==> config.mk <==
export PLATFORM = ihp-sg13g2
export DESIGN_NAME = control_unit
export DESIGN_NICKNAME = d
export VERILOG_FILES = /design/src/rtl/cpu_pkg.sv /design/src/rtl/control_unit.sv
export SDC_FILE = /design/constraint.sdc
export NUM_CORES = 1
export LEC_CHECK = 0
export ABC_AREA = 1
export BUFFER_PORTS_ARGS = -buffer_cell sg13g2_buf_2
export CORE_AREA = 20 20 83 86
export DETAILED_ROUTE_END_ITERATION = 10
export DIE_AREA = 0 0 103 106
export PLACE_DENSITY = 0.81
export SETUP_SLACK_MARGIN = 0.1
export SLEW_MARGIN = 20
export SYNTH_ARGS = -nofsm -noshare
export SYNTH_HDL_FRONTEND = slang
export SYNTH_SLANG_ARGS = --single-unit
export TNS_END_PERCENT = 20
==> constraint.sdc <==
create_clock -name clk -period 1.92 [get_ports clk]
set_clock_uncertainty 0.15 [all_clocks]
set_input_delay 0.384 -clock clk [delete_from_list [all_inputs] [get_ports clk]]
set_output_delay 0.384 -clock clk [all_outputs]
set_load 0.02 [all_outputs]
==> src/rtl/cpu_pkg.sv <==
// Shared CPU definitions: opcode map, ALU ADD code, control-FSM state encoding and strobe bundle.
// The PAUSE state exists only when CU_SINGLE_STEP_EN is defined.
package cpu_pkg;

  localparam int OPW  = 5;
  localparam int WORD = 32;

  localparam logic [OPW-1:0] OP_LD   = 5'b00000;
  localparam logic [OPW-1:0] OP_LDI  = 5'b00001;
  localparam logic [OPW-1:0] OP_ST   = 5'b00010;
  localparam logic [OPW-1:0] OP_ADD  = 5'b00011;
  localparam logic [OPW-1:0] OP_SUB  = 5'b00100;
  localparam logic [OPW-1:0] OP_SHR  = 5'b00101;
  localparam logic [OPW-1:0] OP_SHRA = 5'b00110;
  localparam logic [OPW-1:0] OP_SHL  = 5'b00111;
  localparam logic [OPW-1:0] OP_ROR  = 5'b01000;
  localparam logic [OPW-1:0] OP_ROL  = 5'b01001;
  localparam logic [OPW-1:0] OP_AND  = 5'b01010;
  localparam logic [OPW-1:0] OP_OR   = 5'b01011;
  localparam logic [OPW-1:0] OP_ADDI = 5'b01100;
  localparam logic [OPW-1:0] OP_ANDI = 5'b01101;
  localparam logic [OPW-1:0] OP_ORI  = 5'b01110;
  localparam logic [OPW-1:0] OP_MUL  = 5'b01111;
  localparam logic [OPW-1:0] OP_DIV  = 5'b10000;
  localparam logic [OPW-1:0] OP_NEG  = 5'b10001;
  localparam logic [OPW-1:0] OP_NOT  = 5'b10010;
  localparam logic [OPW-1:0] OP_BR   = 5'b10011;
  localparam logic [OPW-1:0] OP_JR   = 5'b10100;
  localparam logic [OPW-1:0] OP_IN   = 5'b10110;
  localparam logic [OPW-1:0] OP_OUT  = 5'b10111;
  localparam logic [OPW-1:0] OP_MFHI = 5'b11000;
  localparam logic [OPW-1:0] OP_MFLO = 5'b11001;
  localparam logic [OPW-1:0] OP_NOP  = 5'b11010;
  localparam logic [OPW-1:0] OP_HALT = 5'b11011;

  localparam logic [OPW-1:0] ALU_ADD = OP_ADD;

  typedef enum logic [3:0] {
    T0     = 4'd0,
    T1     = 4'd1,
    T2     = 4'd2,
    T3     = 4'd3,
    T4     = 4'd4,
    T5     = 4'd5,
    T6     = 4'd6,
    T7     = 4'd7,
    S_HALT = 4'd8
`ifdef CU_SINGLE_STEP_EN
    ,
    S_PAUSE = 4'd9
`endif
  } state_e;

  typedef enum logic [3:0] {
    C_ALU3, C_IMM, C_LD, C_LDI, C_ST, C_MULDIV, C_UNARY, C_BR,
    C_JR, C_IN, C_OUT, C_MFHI, C_MFLO, C_NOP, C_HALT, C_RSVD
  } op_class_e;

  typedef struct packed {
    logic           pc_out;
    logic           zlow_out;
    logic           zhigh_out;
    logic           mdr_out;
    logic           c_out;
    logic           in_port_out;
    logic           lo_out;
    logic           hi_out;
    logic           mar_in;
    logic           z_in;
    logic           pc_in;
    logic           mdr_in;
    logic           ir_in;
    logic           y_in;
    logic           inc_pc;
    logic           hi_in;
    logic           lo_in;
    logic           con_in;
    logic           out_port_in;
    logic           gra;
    logic           grb;
    logic           grc;
    logic           r_in;
    logic           r_out;
    logic           ba_out;
    logic           read;
    logic           write;
    logic [OPW-1:0] opcode;
    logic           illegal;
  } ctrl_t;

  function automatic op_class_e classify(input logic [OPW-1:0] op);
    case (op) inside
      OP_LD:             return C_LD;
      OP_LDI:            return C_LDI;
      OP_ST:             return C_ST;
      [OP_ADD:OP_OR]:    return C_ALU3;
      [OP_ADDI:OP_ORI]:  return C_IMM;
      OP_MUL, OP_DIV:    return C_MULDIV;
      OP_NEG, OP_NOT:    return C_UNARY;
      OP_BR:             return C_BR;
      OP_JR:             return C_JR;
      OP_IN:             return C_IN;
      OP_OUT:            return C_OUT;
      OP_MFHI:           return C_MFHI;
      OP_MFLO:           return C_MFLO;
      OP_NOP:            return C_NOP;
      OP_HALT:           return C_HALT;
      default:           return C_RSVD;
    endcase
  endfunction

endpackage

==> src/rtl/control_unit.sv <==
// Hardwired Moore control FSM: fetch in T0-T2, opcode-driven execute in T3-T7, sticky HALT.
// Define CU_SINGLE_STEP_EN to add a step input and a PAUSE state between instructions.
module control_unit
  import cpu_pkg::*;
(
  input  logic            clk,
  input  logic            clr,
`ifdef CU_SINGLE_STEP_EN
  input  logic            step,
`endif
  input  logic [WORD-1:0] ir,
  input  logic            con_ff,
  output logic            PCout,
  output logic            Zlowout,
  output logic            Zhighout,
  output logic            MDRout,
  output logic            Cout,
  output logic            In_Portout,
  output logic            LOout,
  output logic            HIout,
  output logic            MARIn,
  output logic            ZIn,
  output logic            PCIn,
  output logic            MDRIn,
  output logic            IRIn,
  output logic            YIn,
  output logic            IncPC,
  output logic            HiIn,
  output logic            LoIn,
  output logic            CONIn,
  output logic            OutPortIn,
  output logic            Gra,
  output logic            Grb,
  output logic            Grc,
  output logic            Rin,
  output logic            Rout,
  output logic            BAout,
  output logic            read,
  output logic            write,
  output logic [OPW-1:0]  opcode,
  output logic            run,
  output logic            illegal
);

  state_e         state_q, state_d;
  ctrl_t          ctrl, ctrl_gated;
  logic [OPW-1:0] op;
  op_class_e      cls;
  logic [2:0]     step_idx;
  logic           last;
  logic           unused_ir;

  assign op        = ir[WORD-1:WORD-OPW];
  assign cls       = classify(op);
  assign step_idx  = 3'(state_q - T3);
  assign unused_ir = ^ir[WORD-OPW-1:0];

`ifdef CU_SINGLE_STEP_EN
  logic step_q;
  logic step_rise;
  localparam state_e DONE_STATE = S_PAUSE;

  // A step already high during the final execute step must drop and rise again.
  assign step_rise = step & ~step_q;

  always_ff @(posedge clk) begin
    if (clr) step_q <= 1'b0;
    else     step_q <= step;
  end
`else
  localparam state_e DONE_STATE = T0;
`endif

  always_ff @(posedge clk) begin
    // NOTE: state registers use non-blocking assignment so every flop samples pre-edge values.
    if (clr) state_q <= T0;
    else     state_q <= state_d;
  end

  always_comb begin
    // NOTE: every output of this block gets a default first, so no path can infer a latch.
    ctrl    = '0;
    last    = 1'b0;
    state_d = state_q;
    case (state_q)
      T0: begin
        ctrl.pc_out = 1'b1; ctrl.mar_in = 1'b1; ctrl.inc_pc = 1'b1; ctrl.z_in = 1'b1;
        state_d = T1;
      end
      T1: begin
        ctrl.zlow_out = 1'b1; ctrl.pc_in = 1'b1; ctrl.read = 1'b1; ctrl.mdr_in = 1'b1;
        state_d = T2;
      end
      T2: begin
        ctrl.mdr_out = 1'b1; ctrl.ir_in = 1'b1;
        state_d = T3;
      end
      T3, T4, T5, T6, T7: begin
        unique case (cls)
          C_ALU3, C_IMM: begin
            case (step_idx)
              3'd0: begin ctrl.grb = 1'b1; ctrl.r_out = 1'b1; ctrl.y_in = 1'b1; end
              3'd1: begin
                if (cls == C_ALU3) begin ctrl.grc = 1'b1; ctrl.r_out = 1'b1; end
                else               ctrl.c_out = 1'b1;
                ctrl.z_in = 1'b1; ctrl.opcode = op;
              end
              default: begin
                ctrl.zlow_out = 1'b1; ctrl.gra = 1'b1; ctrl.r_in = 1'b1; last = 1'b1;
              end
            endcase
          end
          C_LD, C_LDI, C_ST: begin
            case (step_idx)
              3'd0: begin ctrl.grb = 1'b1; ctrl.ba_out = 1'b1; ctrl.y_in = 1'b1; end
              3'd1: begin ctrl.c_out = 1'b1; ctrl.z_in = 1'b1; ctrl.opcode = ALU_ADD; end
              3'd2: begin
                ctrl.zlow_out = 1'b1;
                if (cls == C_LDI) begin ctrl.gra = 1'b1; ctrl.r_in = 1'b1; last = 1'b1; end
                else              ctrl.mar_in = 1'b1;
              end
              3'd3: begin
                ctrl.mdr_in = 1'b1;
                if (cls == C_LD) ctrl.read = 1'b1;
                else begin ctrl.gra = 1'b1; ctrl.r_out = 1'b1; end
              end
              default: begin
                if (cls == C_LD) begin ctrl.mdr_out = 1'b1; ctrl.gra = 1'b1; ctrl.r_in = 1'b1; end
                else             ctrl.write = 1'b1;
                last = 1'b1;
              end
            endcase
          end
          C_MULDIV: begin
            case (step_idx)
              3'd0: begin ctrl.gra = 1'b1; ctrl.r_out = 1'b1; ctrl.y_in = 1'b1; end
              3'd1: begin ctrl.grb = 1'b1; ctrl.r_out = 1'b1; ctrl.z_in = 1'b1; ctrl.opcode = op; end
              3'd2: begin ctrl.zlow_out = 1'b1; ctrl.lo_in = 1'b1; end
              default: begin ctrl.zhigh_out = 1'b1; ctrl.hi_in = 1'b1; last = 1'b1; end
            endcase
          end
          C_UNARY: begin
            case (step_idx)
              3'd0: begin ctrl.grb = 1'b1; ctrl.r_out = 1'b1; ctrl.z_in = 1'b1; ctrl.opcode = op; end
              default: begin
                ctrl.zlow_out = 1'b1; ctrl.gra = 1'b1; ctrl.r_in = 1'b1; last = 1'b1;
              end
            endcase
          end
          C_BR: begin
            case (step_idx)
              3'd0: begin ctrl.gra = 1'b1; ctrl.r_out = 1'b1; ctrl.con_in = 1'b1; end
              3'd1: begin ctrl.pc_out = 1'b1; ctrl.y_in = 1'b1; end
              3'd2: begin ctrl.c_out = 1'b1; ctrl.z_in = 1'b1; ctrl.opcode = ALU_ADD; end
              default: begin ctrl.zlow_out = 1'b1; ctrl.pc_in = con_ff; last = 1'b1; end
            endcase
          end
          C_JR:   begin ctrl.gra = 1'b1; ctrl.r_out = 1'b1; ctrl.pc_in = 1'b1; last = 1'b1; end
          C_IN:   begin ctrl.in_port_out = 1'b1; ctrl.gra = 1'b1; ctrl.r_in = 1'b1; last = 1'b1; end
          C_OUT:  begin ctrl.gra = 1'b1; ctrl.r_out = 1'b1; ctrl.out_port_in = 1'b1; last = 1'b1; end
          C_MFHI: begin ctrl.hi_out = 1'b1; ctrl.gra = 1'b1; ctrl.r_in = 1'b1; last = 1'b1; end
          C_MFLO: begin ctrl.lo_out = 1'b1; ctrl.gra = 1'b1; ctrl.r_in = 1'b1; last = 1'b1; end
          C_HALT: last = 1'b0;
          C_RSVD: begin ctrl.illegal = 1'b1; last = 1'b1; end
          default: last = 1'b1;
        endcase
        if (cls == C_HALT) state_d = S_HALT;
        else if (last)     state_d = DONE_STATE;
        else               state_d = state_e'(state_q + 4'd1);
      end
      S_HALT: state_d = S_HALT;
`ifdef CU_SINGLE_STEP_EN
      S_PAUSE: if (step_rise) state_d = T0;
`endif
      default: state_d = T0;
    endcase
  end

  // clr silences every strobe in the same cycle, independent of the registered state.
  assign ctrl_gated = clr ? '0 : ctrl;

`ifdef CU_SINGLE_STEP_EN
  assign run = ~clr & (state_q != S_HALT) & (state_q != S_PAUSE);
`else
  assign run = ~clr & (state_q != S_HALT);
`endif

  assign PCout      = ctrl_gated.pc_out;
  assign Zlowout    = ctrl_gated.zlow_out;
  assign Zhighout   = ctrl_gated.zhigh_out;
  assign MDRout     = ctrl_gated.mdr_out;
  assign Cout       = ctrl_gated.c_out;
  assign In_Portout = ctrl_gated.in_port_out;
  assign LOout      = ctrl_gated.lo_out;
  assign HIout      = ctrl_gated.hi_out;
  assign MARIn      = ctrl_gated.mar_in;
  assign ZIn        = ctrl_gated.z_in;
  assign PCIn       = ctrl_gated.pc_in;
  assign MDRIn      = ctrl_gated.mdr_in;
  assign IRIn       = ctrl_gated.ir_in;
  assign YIn        = ctrl_gated.y_in;
  assign IncPC      = ctrl_gated.inc_pc;
  assign HiIn       = ctrl_gated.hi_in;
  assign LoIn       = ctrl_gated.lo_in;
  assign CONIn      = ctrl_gated.con_in;
  assign OutPortIn  = ctrl_gated.out_port_in;
  assign Gra        = ctrl_gated.gra;
  assign Grb        = ctrl_gated.grb;
  assign Grc        = ctrl_gated.grc;
  assign Rin        = ctrl_gated.r_in;
  assign Rout       = ctrl_gated.r_out;
  assign BAout      = ctrl_gated.ba_out;
  assign read       = ctrl_gated.read;
  assign write      = ctrl_gated.write;
  assign opcode     = ctrl_gated.opcode;
  assign illegal    = ctrl_gated.illegal;

endmodule

==> results.md, run 1 <==
- Outcome: finished clean
- Max-fanout violation count: 0
- Period utilization: 93.4%
- CTS Sinks: 4
- Fin. max-slew vios: 0
- Final hold viol count: 0
- Vias: 1379
- Synth warn: 1
- RSZ-0062 raised after global routing: true
- DRC viols: 0
- Crit path kind: in2out
- GRT Util Overall: 5.96%
- Min-Delay Path Class: reg2reg
- Vias in the first global route: 1281
- Die area: 10900 µm²
- Detail Route Antenna Nets: 0
- Detail Placement HPWL: 3830 µm
- Final nets: 282
- Leakage: 0.102 µW
- Synth Register Bits: 4
- Ports: 69
- Synth unique cells: 24
- Clock Tree Root: buf_2
- Antenna violations before repair: 0
- Clk slew on worst S/H paths: 0.03 ns
- TAP cells: 0
- Slew @ Worst Pin: 0.223 ns
- CORE AREA: 3770 µm²
- Seq pwr share: 37.7%
- Sw frac: 37.5%
- Biggest registers after layout: state_q: 4 flops
- Maximum vdd ir drop: 4520 µV
- Chip height: 106 µm
- Non-Filler Instances: 245
- H-tree levels: 1
- Slowest stage delay, CP: 0.16 ns
- Area growth, synth to finish: 45.0%
- Crit path max fanout: 6
- Initial Utilization: 43.6%
- CTS tree: done
- WL/cell: 20.8 µm
- Power share of the clock group: 15.7%
- Final TNS setup: 0 ns
- Hold Buf Count CTS: 0
- Worst setup SP type: input port
- Synth Cell Area: 1640 µm²
- Largest Register: state_q
- MaxCap Viol Count: 0
- CP max stage cell: nand2b_1
- Sequential share of the synthesized area: 11.9%
- Diode count: 0
- Later-pin clock latency in the skew report: 0.14 ns
- Mean post-synth cell area: 9.39 µm²
- Fill count: 216
- Global-route wire length before repair: 7420 µm
- Max frequency: 0.557 GHz
- Port buffer count: 41
- Synth Instances: 175
- Drt total wl: 5110 µm
- Sw power: 127 µW
- Num CTS Buffers: 3
- # setup viols final: 0
- Final Critical Period: 1.79 ns
- Rows: 16
- Placed insts: 227
- CP Capture Type: primary output
- TritonRoute pass-1 iters: 4
- Number of flip-flops in the largest register: 4
- GPL Wtd Cong: 0.497
- Bufs on Longest Clock Path: 2
- Via/cell ratio: 5.63
- WP data required: 1.39 ns
- Global route total overflow: 0
- Largest net degree at the start of global routing: 8
- Iteration-0 DRC Markers: 128
- Slew HR: 91.1%
- CP cell instances: buf_8 -> inv_4 -> nor3_2 -> nand2_1 -> inv_1 -> a22oi_1 -> nand2b_1 -> o21ai_1 -> buf_2
- Power per cell area: 142 nW/µm²
- Share of post-route cells with drive strength above 1: 39.6%
- P_int: 211 µW
- CP arrival: 1.26 ns
- Combinational power share: 46.6%
- Die X-Extent: 103 µm
[layer usage]
metal   vias to the layer above  wire, µm  global-route usage [%]
Metal5                        -         0                       0
Metal2                      633      2800                    16.3
Metal1                      699         -                       -
Metal4                        0       204                       0
Metal3                       47      2100                    8.69
[cells in the mapped netlist]
library cell   n  area, µm²
a21oi_2        2       29.0
nor3_1         8       72.6
nand2_1       26        189
nand4_1        1       10.9
inv_1         28        152
nand2_2        8       87.1
a21o_1         2       25.4
o21ai_1       16        145
nor3_2         4       65.3
and3_1         1       12.7
inv_4          3       32.7
inv_2          3       21.8
nor2_1        23        167
nor2_2         9       98.0
a21oi_1       10       90.7
nand2b_1       3       27.2
tiehi          1       7.26
nor2b_1        4       36.3
buf_1          1       7.26
nand3_1       13        118
dfrbpq_1       4        196
and2_1         1       9.07
a22oi_1        2       21.7
nor4_1         2       21.8
[metrics by stage]
stage	hold slack, ns	area, µm²	power [µW]	util (%)	worst slack [ns]
5_1_grt	0.183	2380	357	63.2	0.0612
6_report	0.170	2380	337	63.2	0.126
2_1_floorplan	0.151	1670	209	-	0.202
3_5_place_dp	0.175	2100	258	55.6	0.0807
3_3_place_gp	0.171	2100	256	55.6	0.0965
4_1_cts	0.190	2130	312	56.4	0.0860
[repair_timing]
item | CTS | global route
pin swaps | 0 | 13
setup buffers | 0 | 15
resized for setup | 2 | 33
setup endpoints to repair | 3 | 21
[power groups by stage]
stage / combinational [µW] / clock, µW / sequential, µW
5_1_grt: 171 / 58.4 / 128
4_1_cts: 133 / 54.1 / 125
2_1_floorplan: 83.8 / 0 / 125
3_3_place_gp: 130 / 0 / 126
3_5_place_dp: 131 / 0 / 126
6_report: 157 / 52.9 / 127
[cells in the final DEF, fill, tap and decap left out, types with 3 or more instances in the layout]
master,instances
buf_1,22
inv_2,7
nor2_2,13
nor2_1,19
nor3_1,7
nor3_2,5
inv_1,22
nand2_2,16
buf_2,41
buf_8,5
nand2b_1,3
nand2_1,18
nand3_1,13
nor2b_1,3
inv_4,5
o21ai_1,16
tiehi,4
a21oi_1,10
[worst max-delay path: cells and delay by family]
kind | cells | cell delay (ns)
AOI/OAI and AO/OA | 2 | 0.16
and+or+nand+nor | 3 | 0.39
buffers and inverters | 4 | 0.33
[worst paths after layout]
| check | from | to | slack (ns) | cells past startpoint |
|---|---|---|---|---|
| setup reg to reg | state_q[1] | state_q[0] | 0.49 | 10 |
| hold / removal | state_q[0] | state_q[0] | 0.17 | 1 |
| setup / recovery | ir[31] | opcode[0] | 0.13 | 9 |
| hold reg to reg | state_q[0] | state_q[0] | 0.17 | 1 |
[area by class of cell]
class	count	area [µm²]	share of cell area (%)
tie	4	29.0	1.22
inverter	34	225	9.44
clock buffer	3	27.2	1.14
timing repair buffer	65	622	26.1
multi-input combinational	135	1280	53.7
sequential	4	200	8.37
[cells by family (layout without fill, tap and decap cells)]
logic type / after synthesis / count (layout) / synth area share (%)
AO/OA/AOI/OAI: 32 / 32 / 19.0
flip-flops: 4 / 4 / 11.9
other: 1 / 4 / 0.442
buffers and inverters: 35 / 102 / 13.0
AND/OR/NAND/NOR: 103 / 103 / 55.6
(Power assumes the default switching activity.)
==> run 2: changes to the inputs <==
--- a/config.mk
+++ b/config.mk
@@ -7,11 +7,12 @@
 export LEC_CHECK = 0
 export ABC_AREA = 1
 export BUFFER_PORTS_ARGS = -buffer_cell sg13g2_buf_2
+export CAP_MARGIN = 5
 export CORE_AREA = 20 20 83 86
 export DETAILED_ROUTE_END_ITERATION = 10
 export DIE_AREA = 0 0 103 106
 export PLACE_DENSITY = 0.81
-export SETUP_SLACK_MARGIN = 0.1
+export SETUP_SLACK_MARGIN = 0.3
 export SLEW_MARGIN = 20
 export SYNTH_ARGS = -nofsm -noshare
 export SYNTH_HDL_FRONTEND = slang
==> run 2 against run 1 <==
  * First-iteration DRC count grew 72%
  * Clock-buffer cell count is the same
  * Combinational power grew 30%
  * Clock power is essentially flat
  * Global-route usage grew 1.3 points
  * Worst hold slack gained 0.012 ns
  * Total power grew 14%
  * Critical path type unchanged
  * Critical endpoint is now ZIn
==> results.md, run 2 (synthesized netlist as in run 1, its figures left out) <==
- Outcome: finished clean (unchanged)
- Hold slack final: 0.182 ns (was 0.170 ns)
- CTS Sinks: 4 (unchanged)
- Pre-CTS WS: 0.0718 ns (was 0.0807 ns)
- Bufs on Longest Clock Path: 2 (unchanged)
- Maximum vdd ir drop: 3670 µV (was 4520 µV)
- Hold Path Cell Cnt: 2 (was 1)
- Later-pin clock latency in the skew report: 0.14 ns (about the same)
- Largest net degree at the start of global routing: 8 (unchanged)
- Vias: 1774 (was 1379)
- GPL Wtd Cong: 0.501 (was 0.497)
- Die X-Extent: 103 µm (unchanged)
- TAP cells: 0 (unchanged)
- Ports: 69 (unchanged)
- Slew @ Worst Pin: 0.222 ns (was 0.223 ns)
- Fin. max-slew vios: 0 (unchanged)
- Max-fanout violation count: 0 (unchanged)
- Vias in the first global route: 1411 (was 1281)
- TritonRoute pass-1 iters: 5 (was 4)
- MaxCap Viol Count: 0 (unchanged)
- Pwr Total: 383 µW (was 337 µW)
- Commonest non-fill, non-tap cell in the layout: buf_1 (was buf_2)
- Worst setup SP type: input port (unchanged)
- Hold Buf Count CTS: 0 (unchanged)
- Chip height: 106 µm (unchanged)
- Crit path kind: in2out (unchanged)
- GRT Util Overall: 7.25% (was 5.96%)
- Leakage: 0.0845 µW (was 0.102 µW)
- Most frequent cells in the layout: buf_1 (54), buf_2 (41), inv_1 (19), nor2_1 (18) (was buf_2 (41), inv_1 (22), buf_1 (22), nor2_1 (19), nand2_1 (18))
- H-tree levels: 1 (unchanged)
- Crit Reg-Reg Endpoint: state_q[0] (unchanged)
- CORE AREA: 3770 µm² (unchanged)
- Share of post-route cells with drive strength above 1: 39.9% (was 39.6%)
- Min-Delay Path Class: reg2reg (unchanged)
- WP data required: 1.39 ns (about the same)
- Min-Delay Endpoint: state_q[3] (was state_q[0])
- Worst hold start: state_q[3] (was state_q[0])
- CP Capture Type: primary output (unchanged)
- R2r worst-path depth: 15 (was 10)
- Metal4 track demand over resource: 0.598% (was 0%)
- Fill count: 163 (was 216)
- Via/cell ratio: 6.27 (was 5.63)
- Power per cell area: 132 nW/µm² (was 142 nW/µm²)
- Detail Route Antenna Nets: 0 (unchanged)
- Metal3 Usage GRT: 9.71% (was 8.69%)
- Most frequent CP cell: nand2_2
- Diode count: 0 (unchanged)
- Global-route wire length before repair: 8810 µm (was 7420 µm)
- Final nets: 320 (was 282)
- Final Critical Period: 1.87 ns (was 1.79 ns)
- CP cell instances: buf_16 -> a21oi_2 -> nand2_2 -> nand2_2 -> nand3_1 -> nand2_1 -> nand2_2 -> nand2_2 -> buf_1 -> nand3_1 -> buf_2 (was buf_8 -> inv_4 -> nor3_2 -> nand2_1 -> inv_1 -> a22oi_1 -> nand2b_1 -> o21ai_1 -> buf_2)
- Drt total wl: 7140 µm (was 5110 µm)
- Slew HR: 91.1% (about the same)
- Antenna violations before repair: 0 (unchanged)
- Largest Register: state_q (unchanged)
- Detail Placement HPWL: 3840 µm (was 3830 µm)
- Metal2 global-route usage: 20.5% (was 16.3%)
- Final setup margin: 0.0511 ns (was 0.126 ns)
- # setup viols final: 0 (unchanged)
- R2r startpoint: state_q[0] (was state_q[1])
- Iteration-0 DRC Markers: 220 (was 128)
- Max frequency: 0.535 GHz (was 0.557 GHz)
- Clock Tree Root: buf_2 (unchanged)
- R2r setup slk: 0.13 ns (was 0.49 ns)
- CP arrival: 1.33 ns (was 1.26 ns)
- WL/cell: 25.2 µm (was 20.8 µm)
- Crit path max fanout: 6 (unchanged)
- Slowest stage delay, CP: 0.13 ns (was 0.16 ns)
- Port buffer count: 41 (unchanged)
- Layer with the highest usage: Metal2 (unchanged)
- RSZ-0062 raised after global routing: true (unchanged)
- Period utilization: 97.3% (was 93.4%)
- Final hold viol count: 0 (unchanged)
- Initial Utilization: 43.6% (unchanged)
- Rows: 16 (unchanged)
- DRC viols: 0 (unchanged)
- Area growth, synth to finish: 76.5% (was 45.0%)
- Biggest registers after layout: state_q: 4 flops (unchanged)
- CTS tree: done (unchanged)
- Die area: 10900 µm² (unchanged)
- Clk slew on worst S/H paths: 0.03 ns (about the same)
- Number of flip-flops in the largest register: 4 (unchanged)
- Global route total overflow: 0 (unchanged)
- Num CTS Buffers: 3 (unchanged)
- CP max stage cell: a21oi_2 (was nand2b_1)
==> run 2: final cells by class <==
class	instances	area, µm²	share of cell area, %
Inverter	34	241	8.32
Tie cell	4	29.0	1.00
Timing Repair Buffer	103	1090	37.5
Multi-Input combinational cell	135	1320	45.4
Clock buffer	3	27.2	0.938
Sequential cell	4	200	6.88
==> run 2: per-stage QoR <==
stage	setup TNS, ns	area [µm²]	instances	utilization, %
floorplan	0	1670	178	-
global placement	0	2100	226	55.6
detailed placement	0	2100	226	55.6
CTS	0	2500	254	66.3
global route	-0.0263	2900	283	76.9
finish	0	2900	283	76.9
==> run 2: per-layer routing <==
metal / share of wire (%) / wire length [µm]
Metal5: 0.084 / 6
Metal4: 16 / 1170
Metal3: 38 / 2740
Metal2: 45 / 3220
==> run 2: worst max-delay path by stage <==
stage / cells after the start / endpoint / startpoint
3_5_place_dp: 11 / opcode[1] / ir[29]
6_report: 11 / ZIn / ir[27]
5_1_grt: 11 / ZIn / ir[27]
2_1_floorplan: 6 / Zhighout / clr
3_3_place_gp: 10 / opcode[0] / ir[31]
4_1_cts: 11 / opcode[1] / ir[27]
==> run 2: report_power, final <==
part	total (µW)	switching [µW]	internal [µW]
Combinational	204	117	86.6
Clock	52.8	22.2	30.5
Sequential	127	5.95	121
Total	383	145	238
==> run 2: critical path, delay by kind of cell <==
kind | cells | cell delay (ns)
simple gates | 7 | 0.57
buf+inv | 3 | 0.25
compound gates | 1 | 0.13
==> run 2: repair_timing <==
action / in CTS / in global routing
gates resized for setup: 36 / 21
endpoints found under the setup margin: 31 / 36
pin swaps: 15 / 17
setup buffers: 25 / 29
==> run 3: changes to the inputs <==
--- a/config.mk
+++ b/config.mk
@@ -12,6 +12,7 @@
 export DETAILED_ROUTE_END_ITERATION = 10
 export DIE_AREA = 0 0 103 106
 export PLACE_DENSITY = 0.81
+export RECOVER_POWER = 50
 export SETUP_SLACK_MARGIN = 0.3
 export SLEW_MARGIN = 20
 export SYNTH_ARGS = -nofsm -noshare
==> run 3 against run 2 <==
  * First-iteration DRC count rose by 17%
  * Critical endpoint unchanged
  * Global-route usage is the same
  * Register-to-register slack hardly changed
  * Sequential share of layout area increased by 0.074 points
  * Critical path depth did not move
  * Utilization decreased by 0.82 points
  * Combinational power fell by 2%
  * Fmax up 0.35%
  * Worst hold slack gained 0.0043 ns
  * Via count fell by 1.5%
  * Clock power hardly changed
  * Sequential power about the same
==> results.md, run 3 (synthesized netlist as in run 1, its figures left out) <==
- CTS Sinks: 4 (unchanged)
- Final nets: 320 (unchanged)
- R2r startpoint: state_q[0] (unchanged)
- Crit-path leading delay family: simple AND/OR/NAND/NOR gates (unchanged)
- Crit Reg-Reg Endpoint: state_q[0] (unchanged)
- Worst hold start: state_q[3] (unchanged)
- Later-pin clock latency in the skew report: 0.14 ns (about the same)
- WL/cell: 25.0 µm (was 25.2 µm)
- Metal3 Usage GRT: 9.71% (unchanged)
- Crit path max fanout: 6 (unchanged)
- RSZ-0062 raised after global routing: true (unchanged)
- CTS tree: done (unchanged)
- H-tree levels: 1 (unchanged)
- Drt total wl: 7080 µm (was 7140 µm)
- Final Core Density: 76.1% (was 76.9%)
- Largest net degree at the start of global routing: 8 (unchanged)
- Most frequent cells in the layout: buf_1 (66), buf_2 (29), inv_1 (20), nor2_1 (18) (was buf_1 (54), buf_2 (41), inv_1 (19), nor2_1 (18))
- TritonRoute pass-1 iters: 4 (was 5)
- Hold Buf Count CTS: 0 (unchanged)
- Bufs on Longest Clock Path: 2 (unchanged)
- DP Area: 2100 µm² (unchanged)
- Outcome: finished clean (unchanged)
- Layer with the highest usage: Metal2 (unchanged)
- Critical Path Start: ir[27] (unchanged)
- Antenna violations before repair: 0 (unchanged)
- Final Critical Period: 1.86 ns (was 1.87 ns)
- Ports: 69 (unchanged)
- CP bufs+invs: 3 (unchanged)
- Placed insts: 226 (unchanged)
- Metal2 global-route usage: 20.5% (unchanged)
- Maximum vdd ir drop: 3240 µV (was 3670 µV)
- Global-route wire length before repair: 8810 µm (unchanged)
- Number of flip-flops in the largest register: 4 (unchanged)
- Slowest stage delay, CP: 0.13 ns (about the same)
- Area growth, synth to finish: 74.6% (was 76.5%)
- DRC viols: 0 (unchanged)
- Period utilization: 97.0% (was 97.3%)
- CP max stage cell: a21oi_2 (unchanged)
- Rows: 16 (unchanged)
- Biggest registers after layout: state_q: 4 flops (unchanged)
- TAP cells: 0 (unchanged)
- Leakage: 0.0842 µW (was 0.0845 µW)
- CP arrival: 1.33 ns (about the same)
- Final Cell Area: 2870 µm² (was 2900 µm²)
- Commonest non-fill, non-tap cell in the layout: buf_1 (unchanged)
- Num CTS Buffers: 3 (unchanged)
- Fill count: 173 (was 163)
- Iteration-0 DRC Markers: 258 (was 220)
- Max frequency: 0.537 GHz (was 0.535 GHz)
- Vias: 1748 (was 1774)
- MaxCap Viol Count: 0 (unchanged)
- Via/cell ratio: 6.18 (was 6.27)
- Min-Delay Endpoint: state_q[3] (unchanged)
- Die area: 10900 µm² (unchanged)
- Clock Tree Root: buf_2 (unchanged)
- Final hold viol count: 0 (unchanged)
- CP cell instances: buf_16 -> a21oi_2 -> nand2_2 -> nand2_2 -> nand3_1 -> nand2_1 -> nand2_2 -> nand2_2 -> buf_1 -> nand3_1 -> buf_2 (unchanged)
- Diode count: 0 (unchanged)
- Worst setup SP type: input port (unchanged)
- Largest Register: state_q (unchanged)
- Slew HR: 91.2% (was 91.1%)
- CORE AREA: 3770 µm² (unchanged)
- Slew @ Worst Pin: 0.222 ns (about the same)
- Hold Path Cell Cnt: 2 (unchanged)
- Metal4 track demand over resource: 0.598% (unchanged)
- Global route total overflow: 0 (unchanged)
- Die X-Extent: 103 µm (unchanged)
- Clk slew on worst S/H paths: 0.03 ns (about the same)
- Power per cell area: 132 nW/µm² (about the same)
- CP Capture Type: primary output (unchanged)
- Port buffer count: 41 (unchanged)
- # setup viols final: 0 (unchanged)
- Pwr Total: 379 µW (was 383 µW)
- Crit path kind: in2out (unchanged)
- GPL Wtd Cong: 0.501 (unchanged)
- R2r worst-path depth: 15 (unchanged)
- Vias in the first global route: 1411 (unchanged)
- Min-Delay Path Class: reg2reg (unchanged)
- Chip height: 106 µm (unchanged)
- Most frequent CP cell: nand2_2 (unchanged)
- Non-Filler Instances: 283 (unchanged)
- Detail Placement HPWL: 3840 µm (unchanged)
- Fin. max-slew vios: 0 (unchanged)
- R2r setup slk: 0.12 ns (was 0.13 ns)
- Detail Route Antenna Nets: 0 (unchanged)
- Max-fanout violation count: 0 (unchanged)
- Share of post-route cells with drive strength above 1: 35.0% (was 39.9%)
- Initial Utilization: 43.6% (unchanged)
- WP data required: 1.39 ns (about the same)
- GRT Util Overall: 7.25% (unchanged)
## run 3: area by class of cell
class | instances | area (µm²) | area share (%)
Tie cell | 4 | 29.0 | 1.01
Sequential cell | 4 | 200 | 6.95
Inverter | 34 | 240 | 8.34
Multi-Input combinational cell | 135 | 1310 | 45.6
Clock buffer | 3 | 27.2 | 0.948
Timing Repair Buffer | 103 | 1070 | 37.1
## run 3: report_power, final
| group | total (µW) | switching (µW) | internal, µW |
|---|---|---|---|
| logic | 200 | 115 | 84.3 |
| registers | 127 | 5.80 | 121 |
| clock network | 52.7 | 22.2 | 30.5 |
| total | 379 | 143 | 236 |
## run 3: how the worst max path moves through the flow
stage                 to  slack, ns  cells past startpoint
4_1_cts        opcode[1]       0.19                     11
3_5_place_dp   opcode[1]       0.07                     11
6_report             ZIn       0.06                     11
5_1_grt              ZIn      -0.02                     11
2_1_floorplan   Zhighout       0.25                      6
3_3_place_gp   opcode[0]       0.09                     10
## run 3: worst register-to-register path, stage delays in order (launching register included)
cell and delay [ns]:
dfrbpq_2 0.23, nand2_2 0.08, buf_1 0.09, nor2_2 0.14, inv_1 0.10, nand2_1 0.08, nand2_2 0.12, buf_1 0.09
buf_1 0.07, buf_1 0.06, buf_1 0.06, buf_1 0.06, buf_1 0.07, nor2_2 0.06, nand3_1 0.13, a21oi_1 0.09
## run 3: metrics by stage
stage / setup TNS [ns] / hold WS (ns) / worst slack [ns]
3_3_place_gp: 0 / 0.171 / 0.0931
5_1_grt: -0.0263 / 0.222 / -0.0167
3_5_place_dp: 0 / 0.174 / 0.0718
6_report: 0 / 0.186 / 0.0577
4_1_cts: 0 / 0.147 / 0.190
2_1_floorplan: 0 / 0.151 / 0.255
## run 3: repair_timing
item,CTS,global route
gates resized for setup,36,21
endpoints found under the setup margin,31,36
endpoints found under the hold margin,0,0
setup buffers,25,29
pin swaps,15,17
## run 3: routing by layer
metal	vias to the layer above	routed length, µm
Metal4	0	1200
Metal2	797	3150
Metal1	783	-
Metal3	168	2720
Metal5	-	0
